<file path="src/rtl/shift_add_mul_ctrl_pkg.sv">
// Shared definitions for the shift-and-add multiplier controller:
// operand/product widths, iteration count and FSM state encoding.
package shift_add_mul_ctrl_pkg;

  localparam int MUL_W  = 8;
  localparam int PROD_W = 16;
  localparam int STEPS  = 8;

  // Value of the step counter on the final iteration.
  localparam logic [2:0] LAST_STEP = 3'd7;

  // Encoding 2'd3 is unused and recovers to IDLE.
  typedef enum logic [1:0] {
    ST_IDLE = 2'd0,
    ST_RUN  = 2'd1,
    ST_DONE = 2'd2
  } state_t;

endpackage

</file>
<file path="src/rtl/shift_add_mul_ctrl_if.sv">
// Operand and result handshake bundle for the shift-and-add multiplier.
//   start_valid/start_ready/a/b : operand pair transfer into the multiplier
//   res_valid/res_ready/product : product transfer out of the multiplier
//   busy                        : multiplier is working on or holding a result
// master = operand source / result consumer, slave = multiplier.
interface shift_add_mul_ctrl_if;
  import shift_add_mul_ctrl_pkg::*;

  logic              start_valid;
  logic              start_ready;
  logic [MUL_W-1:0]  a;
  logic [MUL_W-1:0]  b;
  logic              res_valid;
  logic              res_ready;
  logic [PROD_W-1:0] product;
  logic              busy;

  modport master (
    output start_valid, a, b, res_ready,
    input  start_ready, res_valid, product, busy
  );

  modport slave (
    input  start_valid, a, b, res_ready,
    output start_ready, res_valid, product, busy
  );

endinterface

</file>
<file path="src/rtl/ADDER_8bit.sv">
// 8-bit ripple-carry adder built from a chain of full adders.
//   x, y : addends
//   cin  : carry in
//   sum  : low 8 bits of x + y + cin
//   cout : carry out of bit 7
module ADDER_8bit (
  input  logic [7:0] x,
  input  logic [7:0] y,
  input  logic       cin,
  output logic [7:0] sum,
  output logic       cout
);

  logic [8:0] carry_s;

  assign carry_s[0] = cin;

  for (genvar i = 0; i < 8; i++) begin : g_fa
    assign sum[i]       = x[i] ^ y[i] ^ carry_s[i];
    assign carry_s[i+1] = (x[i] & y[i]) | (carry_s[i] & (x[i] ^ y[i]));
  end

  assign cout = carry_s[8];

endmodule

</file>
<file path="src/rtl/SWITCH_8bit.sv">
// 8-bit AND gate: passes din when en is high, otherwise drives zero.
//   din  : data in
//   en   : gate enable, applied to every bit
//   dout : gated data out
module SWITCH_8bit (
  input  logic [7:0] din,
  input  logic       en,
  output logic [7:0] dout
);

  assign dout = din & {8{en}};

endmodule

</file>
<file path="src/rtl/shift_add_mul_dp.sv">
// Shift-and-add datapath: holds the multiplicand and the combined
// accumulator/multiplier register, and performs one iteration per step.
//   clk, rst_n : clock, async active-low reset
//   load       : capture a into mcand and {0, b} into acc
//   step       : replace acc with acc_next
//   a, b       : operands
//   acc_next   : acc after the current iteration (used for the final product)
module shift_add_mul_dp
  import shift_add_mul_ctrl_pkg::*;
(
  input  logic              clk,
  input  logic              rst_n,
  input  logic              load,
  input  logic              step,
  input  logic [MUL_W-1:0]  a,
  input  logic [MUL_W-1:0]  b,
  output logic [PROD_W-1:0] acc_next
);

  logic [MUL_W-1:0]  mcand_r;
  logic [PROD_W-1:0] acc_r;
  logic [MUL_W-1:0]  gated_s;
  logic [MUL_W-1:0]  sum_s;
  logic              carry_s;

  // Multiplicand is added only when the current multiplier LSB is set.
  SWITCH_8bit u_switch (
    .din  (mcand_r),
    .en   (acc_r[0]),
    .dout (gated_s)
  );

  ADDER_8bit u_adder (
    .x    (acc_r[15:8]),
    .y    (gated_s),
    .cin  (1'b0),
    .sum  (sum_s),
    .cout (carry_s)
  );

  // Carry becomes the new MSB so no bit of the partial product is lost;
  // the consumed multiplier bit drops off the bottom.
  assign acc_next = {carry_s, sum_s, acc_r[7:1]};

  // Operand capture and per-step accumulator update.
  always_ff @(posedge clk or negedge rst_n) begin
    if (!rst_n) begin
      mcand_r <= 8'h00;
      acc_r   <= 16'h0000;
    end else if (load) begin
      mcand_r <= a;
      acc_r   <= {8'h00, b};
    end else if (step) begin
      acc_r   <= acc_next;
    end
  end

endmodule

</file>
<file path="src/rtl/shift_add_mul_ctrl.sv">
// Sequential 8x8 -> 16 unsigned multiplier controller. Accepts an operand
// pair in IDLE, iterates one multiplier bit per cycle for 8 cycles in RUN,
// then presents the product in DONE until the consumer accepts it.
//   clk, rst_n : clock, async active-low reset
//   bus        : slave side of the operand/result handshake bundle
module shift_add_mul_ctrl
  import shift_add_mul_ctrl_pkg::*;
(
  input  logic                 clk,
  input  logic                 rst_n,
  shift_add_mul_ctrl_if.slave  bus
);

  state_t            state_r;
  state_t            next_s;
  logic [2:0]        cnt_r;
  logic [PROD_W-1:0] prod_r;
  logic              res_valid_r;
  logic              busy_r;
  logic              load_s;
  logic              step_s;
  logic              last_s;
  logic [PROD_W-1:0] acc_next_s;

  shift_add_mul_dp u_dp (
    .clk      (clk),
    .rst_n    (rst_n),
    .load     (load_s),
    .step     (step_s),
    .a        (bus.a),
    .b        (bus.b),
    .acc_next (acc_next_s)
  );

  assign last_s = (cnt_r == LAST_STEP);

  // Next-state and datapath strobe decode.
  always_comb begin
    next_s = state_r;
    load_s = 1'b0;
    step_s = 1'b0;
    case (state_r)
      ST_IDLE: begin
        if (bus.start_valid) begin
          load_s = 1'b1;
          next_s = ST_RUN;
        end else begin
          next_s = ST_IDLE;
        end
      end
      ST_RUN: begin
        step_s = 1'b1;
        if (last_s) begin
          next_s = ST_DONE;
        end else begin
          next_s = ST_RUN;
        end
      end
      ST_DONE: begin
        if (bus.res_ready) begin
          next_s = ST_IDLE;
        end else begin
          next_s = ST_DONE;
        end
      end
      default: begin
        next_s = ST_IDLE;
      end
    endcase
  end

  // State, step counter, registered status flags and product hold register.
  always_ff @(posedge clk or negedge rst_n) begin
    if (!rst_n) begin
      state_r     <= ST_IDLE;
      cnt_r       <= 3'd0;
      prod_r      <= 16'h0000;
      res_valid_r <= 1'b0;
      busy_r      <= 1'b0;
    end else begin
      state_r     <= next_s;
      res_valid_r <= (next_s == ST_DONE);
      busy_r      <= (next_s == ST_RUN) || (next_s == ST_DONE);
      if (load_s) begin
        cnt_r <= 3'd0;
      end else if (step_s) begin
        cnt_r <= cnt_r + 3'd1;
      end
      // Product only changes on the RUN->DONE edge, held everywhere else.
      if (step_s && last_s) begin
        prod_r <= acc_next_s;
      end
    end
  end

  assign bus.start_ready = (state_r == ST_IDLE);
  assign bus.res_valid   = res_valid_r;
  assign bus.busy        = busy_r;
  assign bus.product     = prod_r;

endmodule
</file>
<file path="src/flat_wrapper.sv">
// flat-port wrapper written by rule: the top's interface ports become plain ports
module shift_add_mul_ctrl_flat import shift_add_mul_ctrl_pkg::*;
  (clk, rst_n, bus_start_valid, bus_a, bus_b, bus_res_ready, bus_start_ready, bus_res_valid, bus_product, bus_busy);
  shift_add_mul_ctrl_if bus_i ();
  input  logic clk;
  input  logic rst_n;
  input wire logic [$bits(bus_i.start_valid)-1:0] bus_start_valid;
  input wire logic [$bits(bus_i.a)-1:0] bus_a;
  input wire logic [$bits(bus_i.b)-1:0] bus_b;
  input wire logic [$bits(bus_i.res_ready)-1:0] bus_res_ready;
  output wire logic [$bits(bus_i.start_ready)-1:0] bus_start_ready;
  output wire logic [$bits(bus_i.res_valid)-1:0] bus_res_valid;
  output wire logic [$bits(bus_i.product)-1:0] bus_product;
  output wire logic [$bits(bus_i.busy)-1:0] bus_busy;
  assign bus_i.start_valid = bus_start_valid;
  assign bus_i.a = bus_a;
  assign bus_i.b = bus_b;
  assign bus_i.res_ready = bus_res_ready;
  assign bus_start_ready = bus_i.start_ready;
  assign bus_res_valid = bus_i.res_valid;
  assign bus_product = bus_i.product;
  assign bus_busy = bus_i.busy;
  shift_add_mul_ctrl u_core (.clk(clk), .rst_n(rst_n), .bus(bus_i));
endmodule
</file>
<file path="config.mk">
export PLATFORM = ihp-sg13g2
export DESIGN_NAME = shift_add_mul_ctrl_flat
export DESIGN_NICKNAME = d
export VERILOG_FILES = /design/src/rtl/shift_add_mul_ctrl_pkg.sv /design/src/rtl/shift_add_mul_ctrl_if.sv /design/src/rtl/ADDER_8bit.sv /design/src/rtl/SWITCH_8bit.sv /design/src/rtl/shift_add_mul_dp.sv /design/src/rtl/shift_add_mul_ctrl.sv /design/src/flat_wrapper.sv
export SDC_FILE = /design/constraint.sdc
export NUM_CORES = 1
export LEC_CHECK = 0
export BUFFER_PORTS_ARGS = -buffer_cell sg13g2_buf_4
export CAP_MARGIN = 20
export CELL_PAD_IN_SITES_DETAIL_PLACEMENT = 0
export CELL_PAD_IN_SITES_GLOBAL_PLACEMENT = 1
export CORE_MARGIN = 25
export CORE_UTILIZATION = 41
export DETAILED_ROUTE_END_ITERATION = 12
export HOLD_SLACK_MARGIN = 0.06
export PLACE_DENSITY = 0.84
export SLEW_MARGIN = 40
export SYNTH_ARGS = -nofsm -noshare
export SYNTH_HDL_FRONTEND = slang
export SYNTH_HIERARCHICAL = 1
export SYNTH_SLANG_ARGS = --single-unit
</file>
<file path="constraint.sdc">
create_clock -name clk -period 1.4 [get_ports clk]
set_clock_uncertainty 0.15 [all_clocks]
set_input_delay 0.14 -clock clk [delete_from_list [all_inputs] [get_ports clk]]
set_output_delay 0.14 -clock clk [all_outputs]
set_load 0.005 [all_outputs]
</file>
**Word level (Yosys, flattened, before mapping)**

Index checks and enable logic that the tools add are counted.

- Bits in registers: 47
- Word-level logic and storage cells: 66
- Output and inout port bits: 19

- Reduce and logical (&&, ||, !) cells: 4
- Mux-type cells: 11
- Equal/unequal tests: 5
- Bitwise gates (word level): 38
- Add/subtract/negate cells: 1

Operators by type and width:

| operator | number |
|---|---|
| 16-bit two-way mux | 2 |
| 1-bit bitwise AND | 15 |
| 1-bit bitwise XOR | 15 |
| 8-bit bitwise AND | 1 |
| 1-bit bitwise OR | 7 |
| 3-bit two-way mux | 2 |
| 2-bit one-hot mux with 3 select lines | 1 |
| 2-bit by 1-bit equality test with 1-bit output, second input constant | 2 |
| 2-bit equality test, second input constant | 2 |
| 1-bit two-way mux | 4 |
| 2-bit two-way mux | 2 |
| 3-bit by 1-bit adder with 3-bit output, second input constant | 1 |
| 3-bit equality test, second input constant | 1 |
| 2-bit zero test | 1 |
| 2-bit nonzero test | 1 |
| 1-bit logical AND | 1 |
| 1-bit logical OR | 1 |

**Longest topological paths before layout**

Gate-level depths: netlist (run 1).

- Depth after elaboration: 18
- Depth in mapped cells: 9
- Depth with buffers taken out: 8

**Hierarchy**

Netlist (run 1), hierarchy kept.

Modules (own cells, without submodules):

| module | cells each | area an instance (µm²) | instances | seq. area each (µm²) |
|---|---|---|---|---|
| shift_add_mul_dp | 87 | 2032.1 | 1 | 1175.7 |
| shift_add_mul_ctrl | 65 | 1674.7 | 1 | 1077.8 |
| ADDER_8bit | 70 | 736.6 | 1 | 0.0 |
| SWITCH_8bit | 8 | 72.6 | 1 | 0.0 |

**Least setup slack after synthesis (run 1)**

No wires, ideal clock.

- Path type: register -> register
- From: register u_core.u_dp.acc_r[0]
- To: register u_core.prod_r[15], in the netlist u_core/bus.product[15]
- Clock period less this slack: 1.501 ns
- Buffers on the path: 2
- Data arrival time: 1.233 ns
- Slack: -0.101 ns
- Stages on the path, launching flop included: 10
- Path through: dfrbpq_1 -> and2_1 -> buf_8 -> nor3_2 -> or4_1 -> a22oi_1 -> a221oi_1 -> a21oi_1 -> buf_1 -> mux2_1

- Elaborated cells on any way between the ends: 30
- Those cells by class: 30 x bitwise

RTL lines:

| what | line | RTL |
|---|---|---|
| from (decl) | shift_add_mul_dp.sv:21 | `logic [PROD_W-1:0] acc_r;` |
| from (signal assigned) | shift_add_mul_dp.sv:52 | `acc_r <= {8'h00, b};` |
| from (signal assigned) | shift_add_mul_dp.sv:54 | `acc_r <= acc_next;` |
| 8-bit bitwise AND (*) | SWITCH_8bit.sv:11 | `assign dout = din & {8{en}};` |
| net u_core.u_dp.gated_s[2] | shift_add_mul_dp.sv:22 | `logic [MUL_W-1:0] gated_s;` |
| 1-bit bitwise XOR | ADDER_8bit.sv:20 | `assign carry_s[i+1] = (x[i] & y[i]) \| (carry_s[i] & (x[i] ^ y[i]));` |
| 1-bit bitwise AND | ADDER_8bit.sv:20 |  |
| 1-bit bitwise OR (*) | ADDER_8bit.sv:20 |  |
| 1-bit bitwise AND (*) | ADDER_8bit.sv:20 |  |
| 1-bit bitwise OR (*) | ADDER_8bit.sv:20 |  |
| 1-bit bitwise AND (*) | ADDER_8bit.sv:20 |  |
| 1-bit bitwise OR (*) | ADDER_8bit.sv:20 |  |
| 1-bit bitwise AND (*) | ADDER_8bit.sv:20 |  |
| 1-bit bitwise OR (*) | ADDER_8bit.sv:20 |  |
| 1-bit bitwise AND (*) | ADDER_8bit.sv:20 |  |
| 1-bit bitwise OR (*) | ADDER_8bit.sv:20 |  |
| 1-bit bitwise AND (*) | ADDER_8bit.sv:20 |  |
| 1-bit bitwise OR (*) | ADDER_8bit.sv:20 |  |
| net u_core.u_dp.carry_s | shift_add_mul_dp.sv:24 | `logic carry_s;` |
| to (signal assigned) | shift_add_mul_ctrl.sv:91 | `prod_r <= acc_next_s;` |
| to (decl) | shift_add_mul_ctrl.sv:17 | `logic [PROD_W-1:0] prod_r;` |

The timed path passes the listed nets; every way through them passes the cells marked *.
A chain may end at the register's enable or synchronous reset.

**Worst setup path after layout (run 1)**

- From: register u_core.u_dp.acc_r[0]
- To: register u_core.u_dp.acc_r[13]

- Elaborated cells on any way between the ends: 26
- Those cells by class: 2 x mux; 24 x bitwise

RTL lines:

| what | line | RTL |
|---|---|---|
| 8-bit bitwise AND (*) | SWITCH_8bit.sv:11 |  |
| net u_core.u_dp.gated_s[3] | shift_add_mul_dp.sv:22 |  |
| 1-bit bitwise XOR | ADDER_8bit.sv:20 |  |
| 1-bit bitwise AND | ADDER_8bit.sv:20 |  |
| 1-bit bitwise OR (*) | ADDER_8bit.sv:20 |  |
| 1-bit bitwise AND (*) | ADDER_8bit.sv:20 |  |
| 1-bit bitwise OR (*) | ADDER_8bit.sv:20 |  |
| 1-bit bitwise AND (*) | ADDER_8bit.sv:20 |  |
| 1-bit bitwise OR (*) | ADDER_8bit.sv:20 |  |
| 1-bit bitwise XOR (*) | ADDER_8bit.sv:19 | `assign sum[i] = x[i] ^ y[i] ^ carry_s[i];` |
| net u_core.acc_next_s[13] | shift_add_mul_ctrl.sv:23 | `logic [PROD_W-1:0] acc_next_s;` |
| 16-bit two-way mux (*) | shift_add_mul_dp.sv:53 | `end else if (step) begin` |
| 16-bit two-way mux (*) | shift_add_mul_dp.sv:50 | `end else if (load) begin` |

The timed path passes the listed nets; every way through them passes the cells marked *. The select of a mux whose other input is x is not followed.

==> results of run 1 <==
## per-layer routing
layer	GRT usage (%)	up-vias
Metal2	11.9	755
Metal3	6.42	16
Metal5	0	-
Metal1	-	978
Metal4	0	0
## flip-flops by register name, indices dropped and copies added, names as in the netlist
name	cells
u_core/cnt_r	3
u_core/bus.product	16
u_core/bus.res_valid	1
u_core/bus.busy	1
u_core/u_dp/acc_r	16
u_core/u_dp/mcand_r	8
u_core/state_r	1
## placed cells by master (no fill, tap or decap), types with 12 or more instances in the layout
cell,count
o21ai_1,12
buf_4,47
buf_2,12
nand2b_1,13
nand2_1,14
dfrbpq_1,45
dlygate4sd3_1,19
xnor2_1,13
mux2_1,35
buf_1,23
## critical path, delay by kind of cell (launching register included)
family	cells	cell delay [ns]
flops	1	0.22
simple gates	5	0.57
compound gates	3	0.22
buf+inv	1	0.12
## area by class of cell
class	count	area [um^2]
clock buffers	14	167
clock inverters	2	10.9
fillers	600	5070
inverters	5	29.0
multi-input cells	160	1970
flip-flops and latches	46	2260
tie cells	3	21.8
repair buffers	87	1100
## where the power goes
part	switching (mW)	total [mW]	internal, mW
logic	0.871	2.19	1.32
clock network	0.304	0.585	0.281
registers	0.287	2.91	2.62
total	1.46	5.69	4.23
## cells by family after synthesis
| family | after synthesis |
|---|---|
| AO/OA/AOI/OAI | 28 |
| buffers and inverters | 23 |
| other | 1 |
| flip-flops | 46 |
| AND/OR/NAND/NOR | 75 |
| multiplexers | 42 |
| XOR/XNOR | 15 |
## worst max path at each step
stage	slack [ns]	to	cells after the start
after floorplan	-0.04	u_core/bus.product[15]	9
after global placement	0.03	u_core/u_dp/acc_r[14]	9
after detailed placement	-0.01	u_core/u_dp/acc_r[14]	9
after CTS	0.0004	u_core/u_dp/acc_r[13]	9
after global routing	-0.09	u_core/u_dp/acc_r[14]	9
final	-0.006	u_core/u_dp/acc_r[13]	9
## repair_timing
action,in CTS,in global routing
hold buffers,19,0
resized for setup,2,10
endpoints found under the hold margin,23,0
setup endpoints to repair,3,11
setup buffers,2,2
pin swaps,1,7
==> flow_metrics.py, run 1 <==
metrics = {
    "outcome": {
        "status": "finished, violations left",
        "failed_checks": "setup timing",
    },
    "global_route": {
        "antenna_found_initial": 0,
        "grt_pass1_vias": 1792,
        "grt_max_degree": 9,
        "grt_overflow": 0,
        "grt_pass1_wl_um": 11600,
        "grtUsageTotal_pct": 4.41,
    },
    "min_path": {
        "hold_path_class": "register to register",
        "holdPathEnd": "u_core/u_dp/mcand_r[0]",
        "hp-start": "u_core/u_dp/mcand_r[0]",
        "holdPathStages": 1,
    },
    "critical_path": {
        "r2r_start": "u_core/u_dp/acc_r[0]",
        "cp.arrival_ns": 1.37,
        "reg2regPathDepth": 9,
        "startpoint": "u_core/u_dp/acc_r[0]",
        "cp_max_fo": 6,
        "worstSetupPathType": "register to register",
        "reg2reg_slack_ns": -0.006,
        "path_cells": "and2_2 > nor2_2 > or4_1 > a22oi_1 > buf_2 > a21o_1 > and3_1 > nand2_1 > a21oi_1",
        "cp_slowest_stage_delay_ns": 0.22,
        "cp-end-kind": "register",
        "cp_slowest_cell": "dfrbpq_2",
        "cp-start-kind": "register",
        "r2r-end": "u_core/u_dp/acc_r[13]",
        "cp.required_ns": 1.36,
    },
    "drt": {
        "initialDrtViolationCount": 77,
        "wl_per_cell_um": 23.7,
        "drt_wl_total_um": 7530,
        "vias": 1749,
        "drtAntennaViolNets": 0,
        "wl_metal2_um": 4420,
        "viasPerCell": 5.52,
        "drt_pre_antenna_iters": 4,
        "wl_metal4_um": 42,
        "top_layer": "Metal4",
        "metal3WireLength_um": 3060,
        "drc": 0,
    },
    "sta": {
        "min_period_ns": 1.41,
        "tightest_slew_ns": 0.217,
        "fin_crit_sh_pct": 100,
        "max_freq_mhz": 711,
        "slew_headroom_pct": 91.3,
        "rsz0062_at_grt": "true",
        "hold_ws_ns": 0.170,
        "slew_violations": 0,
        "fin_tns_setup_ns": -0.00616,
        "setup_viol": 1,
        "setup_ws_ns": -0.00616,
        "fanout_violations": 0,
        "hold_viol_final": 0,
    },
    "yosys": {
        "synth-compound-area-share_pct": 6.02,
        "synth_comb_area_leader": "multiplexers",
        "ys_seq_elements": 46,
        "avgSynthCellArea_um2": 19.6,
        "ys_types": 35,
        "synth_mux_area_share_pct": 17.2,
        "seq_area_frac_synth_pct": 49.9,
        "synthTopCellsByArea": "dfrbpq_1 50%, mux2_1 14%, xnor2_1 4.2%, mux2_2 3.1%, nand2b_1 2.6%",
        "ys_top_cells_by_count": "46 x dfrbpq_1, 35 x mux2_1, 14 x nand2_1",
        "synth.top_cell.area_share_pct": 49.9,
        "synthSimpleGateAreaFrac_pct": 14.9,
        "ys_warn_count": 7,
        "netlist_area_mm2": 0.00452,
        "synth_most_common_cell": "dfrbpq_1",
        "synth_top_area_cell": "dfrbpq_1",
        "synth_flop_cell": "dfrbpq_1",
        "synthXorXnorAreaFrac_pct": 4.82,
        "syn_inst": 230,
    },
    "place": {
        "portBuffers": 38,
        "place_inst": 279,
        "post-place-ws_ns": -0.0102,
        "gp_congestion": 0.476,
        "dp_hpwl_um": 5720,
        "dpl_cell_area_mm2": 0.00502,
    },
    "power": {
        "totalPowerFinal_mw": 5.69,
        "power_density_mw_per_mm2": 1020,
        "vdd_drop_max_mv": 7.44,
        "power.leakage_nw": 355,
    },
    "final_layout": {
        "postLayoutCellArea_mm2": 0.00556,
        "nNetsFinal": 332,
        "diodes": 0,
        "drive_above_1_share_pct": 26.5,
        "area_growth_pct": 23.1,
        "fin_util_pct": 52.3,
        "fin_cells": 317,
    },
    "cts": {
        "cts_buffer_depth": 2,
        "clk_latency_ns": 0.24,
        "cts_max_level": 3,
        "clk_pin_slew_ns": 0.05,
        "cts_num_sinks": 46,
        "clock-root-buffer": "buf_4",
        "cts_buffers": 9,
        "cts_tree": "done",
    },
    "floorplan": {
        "core_mm2": 0.0106,
        "initial_utilization_pct": 42.5,
        "die_w_um": 155,
        "pin_count": 39,
        "nWellTaps": 0,
        "fp.dieH_um": 155,
        "die-area_mm2": 0.0240,
        "placementRows": 27,
    },
    "run": {
        "cap_viol_max_count": 0,
    },
}
Power figures use the tool's default switching activity.
==> run 2, diff against run 1 <==
==> constraint.sdc (replaced) <==
create_clock -name clk -period 1.2 [get_ports clk]
set_clock_uncertainty 0.15 [all_clocks]
set_input_delay 0.24 -clock clk [delete_from_list [all_inputs] [get_ports clk]]
set_output_delay 0.24 -clock clk [all_outputs]
set_load 0.005 [all_outputs]
==> flow_metrics.py, run 2 (synthesis results as in run 1) <==
metrics = {
    "power": {
        "p_int_mw": 5.19,
        "p_seq_share_pct": 48.0,
        "p_sw_share_pct": 26.1,
        "vdd_drop_max_mv": 12.4,
        "power_density_mw_per_mm2": 1190,
        "power.leakage_nw": 345,
        "power.share.clock_pct": 9.7,
        "combPwrFrac_pct": 42.2,
        "power.switching_mw": 1.83,
    },
    "global_route": {
        "grt_overflow": 0,
        "grtUsageTotal_pct": 4.96,
        "grt_max_degree": 9,
        "grt_pass1_vias": 2015,
        "antenna_found_initial": 0,
        "grt_pass1_wl_um": 13200,
    },
    "drt": {
        "wl_metal4_um": 179,
        "drt_pre_antenna_iters": 4,
        "viasPerCell": 5.52,
        "drtAntennaViolNets": 0,
        "wl_per_cell_um": 23.7,
        "top_layer": "Metal4",
        "vias": 1920,
        "metal3WireLength_um": 3270,
        "drc": 0,
        "initialDrtViolationCount": 131,
        "drt_wl_total_um": 8240,
        "wl_metal2_um": 4790,
    },
    "critical_path": {
        "worstSetupPathType": "register to register",
        "reg2regPathDepth": 9,
        "cp_max_fo": 7,
        "startpoint": "u_core/u_dp/acc_r[0]",
        "reg2reg_slack_ns": -0.22,
        "r2r-end": "u_core/bus.product[13]",
        "cp-start-kind": "register",
        "cp-end-kind": "register",
        "cp.required_ns": 1.17,
        "r2r_start": "u_core/u_dp/acc_r[0]",
        "cp.arrival_ns": 1.39,
        "cp-endpoint": "u_core/bus.product[13]",
    },
    "run": {
        "cap_viol_max_count": 0,
    },
    "floorplan": {
        "placementRows": 27,
        "initial_utilization_pct": 42.5,
        "die-area_mm2": 0.0240,
        "nWellTaps": 0,
        "core_mm2": 0.0106,
        "pin_count": 39,
        "die_w_um": 155,
        "fp.dieH_um": 155,
    },
    "final_layout": {
        "drive_above_1_share_pct": 28.7,
        "area_growth_pct": 31.2,
        "final_common_cell": "buf_4",
        "diodes": 0,
        "nNetsFinal": 363,
        "layout_common_cells": "49 x buf_4, 47 x buf_1, 42 x dfrbpq_1, 35 x mux2_1, 17 x dlygate4sd3_1",
        "postLayoutCellArea_mm2": 0.00592,
    },
    "cts": {
        "clk_pin_slew_ns": 0.05,
        "cts_tree": "done",
        "cts_buffers": 9,
        "cts_num_sinks": 46,
        "cts_buffer_depth": 2,
        "clock-root-buffer": "buf_4",
        "clk_latency_ns": 0.23,
        "cts_max_level": 3,
    },
    "sta": {
        "setup_viol": 15,
        "setup_ws_ns": -0.217,
        "rsz0062_at_grt": "true",
        "slew_violations": 0,
        "fanout_violations": 0,
        "fin_crit_sh_pct": 118,
        "hold_viol_final": 0,
        "min_period_ns": 1.42,
        "slew_headroom_pct": 93.2,
        "tightest_slew_ns": 0.171,
        "max_freq_mhz": 706,
    },
    "place": {
        "dp_hpwl_um": 6020,
        "post-place-ws_ns": -0.217,
        "dpl_cell_area_mm2": 0.00534,
        "portBuffers": 38,
        "gp_congestion": 0.481,
    },
    "min_path": {
        "hold_path_class": "input pin to register",
    },
    "outcome": {
        "failed_checks": "setup timing",
        "status": "finished, violations left",
    },
}
-- run 2: worst min path at each step --
stage | start | to | depth (start not counted)
final | bus_res_ready | u_core/bus.res_valid | 4
after global routing | bus_res_ready | u_core/bus.busy | 4
after CTS | rst_n | u_core/u_dp/acc_r[12] | 1
after global placement | u_core/cnt_r[0] | u_core/cnt_r[0] | 1
after floorplan | u_core/cnt_r[0] | u_core/cnt_r[0] | 1
after detailed placement | u_core/cnt_r[0] | u_core/cnt_r[0] | 1
-- run 2: critical path: stages (launching register included) --
cell      delay (ns)
dfrbpq_2        0.23
and2_2          0.14
nor2_2          0.04
or4_1           0.21
a22oi_1         0.08
buf_2           0.12
buf_1           0.09
o21ai_1         0.05
and3_1          0.09
mux2_1          0.11
-- run 2: power groups by stage --
stage	clock, mW	combinational [mW]	sequential (mW)
2_1_floorplan	0	2.00	3.35
4_1_cts	0.707	2.90	3.39
6_report	0.684	2.97	3.38
3_3_place_gp	0	2.72	3.41
3_5_place_dp	0	2.77	3.42
5_1_grt	0.767	3.29	3.44
-- run 2: final cells by class --
class,count,area [um^2]
Clock buffer,14,167
Clock inverter,2,10.9
Fill cell,558,4710
Inverter,5,30.8
Multi-Input combinational cell,160,2000
Sequential cell,46,2260
Tie cell,3,21.8
Timing Repair Buffer,118,1440
-- run 2: timing repair --
item | in CTS | in global routing
gates resized for setup | 10 | 5
endpoints found under the hold margin | 16 | 3
hold buffers | 16 | 1
pin swaps | 7 | 11
endpoints found under the setup margin | 13 | 28
setup buffers | 3 | 7
-- run 2: metal layers --
metal	vias up	global-route usage [%]
Metal5	-	0
Metal4	0	0
Metal3	31	6.80
Metal2	848	13.9
Metal1	1041	-
-- run 2: per-stage QoR --
stage          std cells  util (%)  power, mW  hold slack (ns)  TNS (ns)
3_5_place_dp         306      50.2       6.18            0.154     -1.90
6_report             348      55.7       7.03           0.0993     -2.35
3_3_place_gp         306      50.2       6.12            0.151     -1.39
5_1_grt              348      55.7       7.50            0.109     -3.72
4_1_cts              341      54.9       7.00           0.0676     -2.05
2_1_floorplan        232         -       5.35            0.134     -1.54
